===== src/rtl/pe_row_seq.sv =====
// One row of the systolic matrix engine: N unsigned MAC lanes fed by a skewed left
// operand pipeline, with a job sequencer and a serial valid/ready result drain.
module pe_row_seq #(
    parameter int unsigned N   = 16,
    parameter int unsigned DW  = 8,
    parameter int unsigned AW  = 24,
    parameter int unsigned SAT = 0
) (
    input  logic            clk,
    input  logic            rst,
    input  logic            start,
    input  logic [15:0]     k_len,
    output logic            busy,
    input  logic [DW-1:0]   left_in,
    input  logic            left_vld,
    input  logic [N*DW-1:0] up_in,
    output logic [N*DW-1:0] down_out,
    output logic [AW-1:0]   out_data,
    output logic            out_valid,
    input  logic            out_ready,
    output logic            out_last,
    output logic            done
);

    localparam int unsigned CW = $clog2(N);
    localparam int unsigned PW = 2 * DW;
    localparam int unsigned SW = AW + 1;
    localparam int unsigned KW = 16;

    localparam logic [1:0] S_IDLE  = 2'd0;
    localparam logic [1:0] S_ACC   = 2'd1;
    localparam logic [1:0] S_FLUSH = 2'd2;
    localparam logic [1:0] S_DRAIN = 2'd3;

    logic [1:0]    state_q, state_d;
    logic [KW-1:0] k_q, beat_q;
    logic [CW-1:0] flush_q, idx_q;
    logic [DW-1:0] lp_q [N-1];
    logic [N-2:0]  vp_q;
    logic [AW-1:0] acc_q [N];

    logic          job_start, beat_acc, drain_load, drain_step, drain_end;
    logic [DW-1:0] lane_l [N];
    logic [N-1:0]  lane_v;

    // Multiply-accumulate with optional clamp at all-ones
    function automatic logic [AW-1:0] mac(input logic [AW-1:0] acc,
                                          input logic [DW-1:0] a,
                                          input logic [DW-1:0] b);
        logic [PW-1:0] prod;
        logic [SW-1:0] sum;
        prod = PW'(a) * PW'(b);
        sum  = {1'b0, acc} + SW'(prod);
        if ((SAT != 0) && sum[AW]) begin
            return '1;
        end
        return sum[AW-1:0];
    endfunction

    always_ff @(posedge clk or negedge rst) begin
        if (!rst) begin
            state_q <= S_IDLE;
        end else begin
            state_q <= state_d;
        end
    end

    always_comb begin
        state_d    = state_q;
        job_start  = 1'b0;
        beat_acc   = 1'b0;
        drain_load = 1'b0;
        drain_step = 1'b0;
        drain_end  = 1'b0;
        case (state_q)
            S_IDLE: begin
                if (start) begin
                    job_start = 1'b1;
                    if (k_len == '0) begin
                        drain_load = 1'b1;
                        state_d    = S_DRAIN;
                    end else begin
                        state_d = S_ACC;
                    end
                end
            end
            S_ACC: begin
                if (left_vld) begin
                    beat_acc = 1'b1;
                    if (KW'(beat_q + KW'(1)) == k_q) begin
                        state_d = S_FLUSH;
                    end
                end
            end
            S_FLUSH: begin
                if (flush_q == CW'(N - 2)) begin
                    drain_load = 1'b1;
                    state_d    = S_DRAIN;
                end
            end
            S_DRAIN: begin
                if (out_valid && out_ready) begin
                    if (idx_q == CW'(N - 1)) begin
                        drain_end = 1'b1;
                        state_d   = S_IDLE;
                    end else begin
                        drain_step = 1'b1;
                    end
                end
            end
            default: state_d = S_IDLE;
        endcase
    end

    // Lane j sees the left operand and its valid bit j cycles late
    always_comb begin
        lane_l[0] = left_in;
        lane_v[0] = beat_acc;
        for (int j = 1; j < N; j++) begin
            lane_l[j] = lp_q[j-1];
            lane_v[j] = vp_q[j-1];
        end
    end

    always_ff @(posedge clk or negedge rst) begin
        if (!rst) begin
            k_q     <= '0;
            beat_q  <= '0;
            flush_q <= '0;
            idx_q   <= '0;
            vp_q    <= '0;
            for (int j = 0; j < N - 1; j++) begin
                lp_q[j] <= '0;
            end
            for (int j = 0; j < N; j++) begin
                acc_q[j] <= '0;
            end
        end else begin
            if (job_start) begin
                k_q    <= k_len;
                beat_q <= '0;
            end else if (beat_acc) begin
                beat_q <= KW'(beat_q + KW'(1));
            end
            flush_q <= (state_q == S_FLUSH) ? CW'(flush_q + CW'(1)) : '0;
            if (drain_load) begin
                idx_q <= '0;
            end else if (drain_step) begin
                idx_q <= CW'(idx_q + CW'(1));
            end
            lp_q[0] <= left_in;
            vp_q[0] <= beat_acc;
            for (int j = 1; j < N - 1; j++) begin
                lp_q[j] <= lp_q[j-1];
                vp_q[j] <= vp_q[j-1];
            end
            for (int j = 0; j < N; j++) begin
                if (job_start) begin
                    acc_q[j] <= '0;
                end else if (lane_v[j]) begin
                    acc_q[j] <= mac(acc_q[j], lane_l[j], up_in[(N-j)*DW-1 -: DW]);
                end
            end
        end
    end

    // Registered outputs; the drain word is preloaded so it is stable while waiting for ready
    always_ff @(posedge clk or negedge rst) begin
        if (!rst) begin
            busy      <= 1'b0;
            done      <= 1'b0;
            down_out  <= '0;
            out_data  <= '0;
            out_valid <= 1'b0;
            out_last  <= 1'b0;
        end else begin
            busy     <= (state_d != S_IDLE);
            done     <= drain_end;
            down_out <= up_in;
            if (drain_load) begin
                out_valid <= 1'b1;
                out_last  <= 1'b0;
                out_data  <= job_start ? '0 : acc_q[0];
            end else if (drain_step) begin
                out_data <= acc_q[CW'(idx_q + CW'(1))];
                out_last <= (idx_q == CW'(N - 2));
            end else if (drain_end) begin
                out_valid <= 1'b0;
                out_last  <= 1'b0;
                out_data  <= '0;
            end
        end
    end

endmodule


===== config.mk =====
export PLATFORM = asap7
export DESIGN_NAME = pe_row_seq
export DESIGN_NICKNAME = d
export VERILOG_FILES = /design/src/rtl/pe_row_seq.sv
export SDC_FILE = /design/constraint.sdc
export NUM_CORES = 2
export LEC_CHECK = 0
export ABC_AREA = 0
export ABC_CLOCK_PERIOD_IN_PS = 1340
export BUFFER_PORTS_ARGS = -buffer_cell BUFx2_ASAP7_75t_R
export CAP_MARGIN = 20
export CELL_PAD_IN_SITES_DETAIL_PLACEMENT = 1
export CELL_PAD_IN_SITES_GLOBAL_PLACEMENT = 2
export CORE_ASPECT_RATIO = 0.5
export CORE_MARGIN = 2
export CORE_UTILIZATION = 46
export CORNER = BC
export CTS_CLUSTER_SIZE = 16
export DETAILED_ROUTE_END_ITERATION = 10
export PLACE_DENSITY_LB_ADDON = 0.25
export SYNTH_ARGS = -nofsm -noshare
export SYNTH_HDL_FRONTEND = slang
export SYNTH_SLANG_ARGS = --single-unit

===== constraint.sdc =====
# times in ps, capacitances in fF
create_clock -name clk -period 1340 [get_ports clk]
set_input_delay 0 -clock clk [delete_from_list [all_inputs] [get_ports clk]]
set_output_delay 0 -clock clk [all_outputs]
set_load 2 [all_outputs]

### After elaboration in Yosys (flattened, before gate mapping)

Index checks and enable logic that the tools add are counted.

| storage, ports and cells | value |
|---|---|
| output and inout port bits | 156 |
| input bits | 157 |
| flip-flop bits (word level) | 717 |

| operators by class | value |
|---|---|
| add/subtract/negate cells | 19 |
| mux-type cells | 71 |
| bitwise operators | 1 |
| magnitude comparators | 1 |
| equality and inequality tests | 8 |
| reduce and logical (&&, ||, !) cells | 24 |
| $mul | 16 |

Operator list:

| cell | count |
|---|---|
| $mux 24 | 38 |
| $add 24x16->24 | 16 |
| $mul 8x8->16 | 16 |
| $bmux 24 s4 | 1 |
| $reduce_bool 2->1 | 19 |
| $mux 16 | 2 |
| $mux 1 | 18 |
| $add 16x1->16 const B | 1 |
| $eq 16x16->1 | 1 |
| $logic_not 16->1 | 1 |
| $mux 2 | 7 |
| $eq 4x4->1 const B | 3 |
| $mux 4 | 3 |
| $add 4x1->4 const B | 2 |
| $pmux 2 s4 | 1 |
| $ge 5x5->1 const B | 1 |
| $not 4->5 | 1 |
| $eq 2x2->1 const B | 2 |
| $reduce_bool 3->1 | 1 |
| $eq 2x1->1 const B | 1 |
| $logic_not 2->1 | 1 |
| $ne 2x2->1 const B | 1 |
| $pmux 1 s2 | 1 |
| $reduce_and 2->1 | 1 |
| $logic_and 1x1->1 | 1 |

### Longest topological paths before layout

| depth | value |
|---|---|
| depth in word-level cells | 7 |
| depth in mapped cells | 20 |
| depth with buffers taken out | 19 |

### Worst setup path before layout

Ideal clock, no wire load.

| path | value |
|---|---|
| path type | register to register |
| from | register lp_q, in the netlist lane_l[59] |
| to | register acc_q[187] in the netlist's numbering |
| required time | 1325.4 ps |
| path slack | 795.2 ps |
| cell stages (with the launch flop) | 20 |
| arrival | 530.1 ps |
| path through | DFFASRHQNx1 > INVx1 > AND2x2 > XNOR2x2 > XNOR2x2 > FAx1 > INVx1 > FAx1 > INVx1 > FAx1 > OA211x2 > AOI21x1 > OA31x2 > AO31x2 > OA211x2 > OA211x2 > OR4x1 > AND4x1 > XNOR2x2 > AND2x2 |

| on the way | value |
|---|---|
| cells in the longest elaborated chain, start to end | 4 |

RTL lines:

| item | line | source |
|---|---|---|
| start, declared | 38 | `logic [DW-1:0] lp_q [N-1];` |
| start signal, assigned by index | 154 | `lp_q[j] <= lp_q[j-1];` |
| $mul 8x8->16 | 52 | `prod = PW'(a) * PW'(b);` |
| $add 24x16->24 | 53 | `sum = {1'b0, acc} + SW'(prod);` |
| $mux 24 | 160 | `end else if (lane_v[j]) begin` |
| $mux 24 | 158 | `if (job_start) begin` |
| end signal, assigned by index | 161 | `acc_q[j] <= mac(acc_q[j], lane_l[j], up_in[(N-j)*DW-1 -: DW]);` |
| end, declared | 40 | `logic [AW-1:0] acc_q [N];` |

No other way between the ends. The select of a mux whose other input is x is not followed.
A chain may end at the register's enable or synchronous reset.

### Worst setup path after layout

| path | value |
|---|---|
| from | register lp_q, in the netlist lane_l[6] |
| to | register acc_q[20] in the netlist's numbering |

The elaborated chain is that of the path after synthesis.

==> flow_summary.toml <==
[run_status]
status = "finished clean"

[power_and_ir_drop]
power.density_nw_per_um2 = 7915
peakVddDrop_v = 0.002815
p_leak_nw = 758.3
total_power_mw = 9.600

[placed_design]
place.gp.congestion = 0.5871
placed_cells = 9332
dp_hpwl_um = 20670
port_buffers = 312

[layout]
seq_area_um2 = 271.8
multi_input_area_um2 = 698.4
diodes = 0
nFillCells = 16530
final_cells = 10580
final_nets = 11100
drive_gt1_frac = 0.4211
area.growth.synth_to_final_pct = 14.10

[sta]
fmax_ghz = 1.646
skew_ps = 11.77
relSlewSlack = 0.06794
layout_min_cycle_time_ps = 607.4
rsz0062_at_grt = "false"
period_share = 0.4532
finalHoldViolCount = 0
tns_ps = 0
drv_slew = 0
setup_viol = 0
worstMarginPinSlew_ps = 298.3

[yosys]
synth_comb_area_leader = "simple AND/OR/NAND/NOR gates"
async_flop_share = 1.000
synthCells = 8275
ys_seq_area_frac = 0.2557
synthAdderAreaFrac = 0.1687
synth.distinct_cells = 46
ys_ff_latch = 717
syn-cell-area_um2 = 1063
yosys_warnings = 1
syn_avg_cell_area_um2 = 0.1284
synth_ff_type = "DFFASRHQNx1"
synth_simple_gate_area_share = 0.2249
synth_compound_area_frac = 0.1346
synth_xor_area_frac = 0.1289

[worst_setup_path]
crit_path_max_fanout = 8
critPathCaptureType = "register"
ff2ff_setup_slack_ps = 733
required_ps = 1403
startpoint_type = "register"
worst-setup-path-type = "reg2reg"
rr_worst_depth = 18
arrival_ps = 670

[clocking]
clk_latency_ps = 83
cts_tree = "built"
clock_path_buffers = 3
clock-sinks = 717
htree_levels = 2
clockRootBuffer = "BUFx16f"
cts_buffers = 50
clkTransAtPathRegs_ps = 15

[route]
wl_m4_um = 2709
wirelength_um = 29280
drtIter0Drc = 1856
vias_per_cell = 7.500
antenna_left = 0
m2_length_um = 11120
drc_errors = 0
vias = 79310
first_pass_iters = 4
m3_length_um = 14730
post_drt_wl_per_cell_um = 2.769

[global_route]
overflow = 0
first_global_vias = 75470
grt_max_degree = 142
grt_pass1_wl_um = 44080
grt.total_usage = 0.1271

[worst_hold_path]
hp-class = "in2async"

[floorplan]
fp.coreArea_um2 = 2291
initial_core_util = 0.4640
rows = 125
die_w_um = 71.98
die_height_um = 37.99
dieArea_um2 = 2735
io_pins = 313

[run]
maxCapViolCount = 0
==> critical path, cell delays in order, from the launching register on <==
cell	delay [ps]
DFFASRHQNx1	51
INVx1	28
AND2x2	24
FAx1	30
INVx1	14
FAx1	32
INVx1	15
FAx1	30
INVx1	15
FAx1	102
MAJx2	43
OA211x2	27
AO221x1	30
OA31x2	24
OA31x2	19
AO21x1	21
OR4x1	36
XOR2x2	28
AND2x2	14
==> path summary, 6_finish.rpt <==
kind	from	endpoint
min in group clk	up_in[48]	down_out[48]
max reg2reg	lane_l[6]	acc_q[20]
max	lane_l[6]	acc_q[20]
max in group asynchronous	rst	down_out[83]
min	rst	acc_q[70]
min reg2reg	acc_q[103]	acc_q[103]
==> power by group <==
part	switching, mW	internal [mW]
combinational	3.59	3.95
clock	0.326	0.501
sequential	0.304	0.935
==> state kept, by name (all words and copies together), names as in the netlist <==
signal,cells
busy,1
idx_q,4
beat_q,16
flush_q,4
done,1
lane_l,120
out_valid,1
vp_q,15
out_last,1
out_data,24
state_q,2
acc_q,384
k_q,16
down_out,128
==> routing by layer <==
layer | global-route usage | part of all wire | vias to the layer above
M1 | - | - | 27550
M2 | 0.3012 | 0.38 | 47150
M3 | 0.2672 | 0.50 | 4076
M4 | 0.02996 | 0.093 | 527
M5 | 0.01889 | 0.024 | 6
M6 | 0 | 0.00017 | 0
M7 | 0 | 0 | -
==> cells in the mapped netlist, types with 32 or more instances <==
library cell,number,area share
AO221x1,33,0.0045
DFFASRHQNx1,717,0.26
OA21x2,164,0.016
OAI21x1,89,0.0098
FAx1,748,0.14
OAI22x1,108,0.015
AOI21x1,54,0.0059
NAND2x1,805,0.066
OR2x2,198,0.016
XNOR2x2,583,0.088
AO21x1,245,0.020
OA211x2,382,0.042
AND3x1,224,0.018
XOR2x2,271,0.041
OR3x1,250,0.021
OR4x1,69,0.0066
MAJx2,203,0.025
NOR2x1,219,0.018
AND2x2,828,0.068
AO22x1,32,0.0040
INVx1,1491,0.061
BUFx2,367,0.025
==> cells by family (layout without fill, tap and decap cells) <==
kind of cell    Yosys count  count (layout)
compound gates         1210            1210
xor+xnor                854             854
fa+ha+maj               951             951
buf+inv                1864            3071
flops                   717             717
other cells               1             717
simple gates           2678            2678
==> cell usage in the layout, fill, tap and decap left out, drive strengths merged, types with 4 or more instances in the layout <==
| cell type | count |
|---|---|
| AND3 | 224 |
| NOR2 | 219 |
| AO22 | 32 |
| AOI22 | 8 |
| XNOR2 | 583 |
| MAJ | 203 |
| OR2 | 199 |
| OA21 | 164 |
| AOI221 | 4 |
| AOI211 | 10 |
| FA | 748 |
| OA221 | 9 |
| OA22 | 14 |
| NAND2 | 805 |
| AO21 | 246 |
| DFFASRHQN | 717 |
| OAI21 | 89 |
| AO221 | 33 |
| NOR3 | 29 |
| AOI21 | 54 |
| OA31 | 16 |
| NAND3 | 4 |
| OA222 | 24 |
| AND2 | 828 |
| OR4 | 72 |
| OAI22 | 108 |
| OR5 | 29 |
| OR3 | 252 |
| AND4 | 14 |
| OA211 | 382 |
| AO31 | 5 |
| BUF | 1578 |
| XOR2 | 271 |
| AO32 | 6 |
| INV | 1491 |
| AO211 | 5 |
| TIEHI | 717 |
==> through the flow <==
| stage | util | cell area [um2] | hold WS [ps] | setup WS (ps) |
|---|---|---|---|---|
| global placement | 0.4816 | 1103 | 6.785 | 744.6 |
| finish | 0.5294 | 1213 | 14.44 | 732.6 |
| global route | 0.5294 | 1213 | 13.16 | 705.9 |
| detailed placement | 0.4816 | 1103 | 10.85 | 746.6 |
| floorplan | - | 1094 | -16.90 | 795.2 |
| CTS | 0.5294 | 1213 | 0.03341 | 734.7 |
==> cell type report <==
class	count	area share
repair buffers	1525	0.09261
inverters	1491	0.05380
flip-flops and latches	717	0.2241
clock inverters	2	0.0006251
clock buffers	53	0.01812
multi-input cells	5693	0.5758
well taps	377	0.009064
tie cells	717	0.02586
==> timing repair <==
action                     CTS  global route
setup buffers                0             0
hold endpoints to repair   536             0
hold buffers              1188             0
No activity file was read; power rests on OpenSTA's default activity.
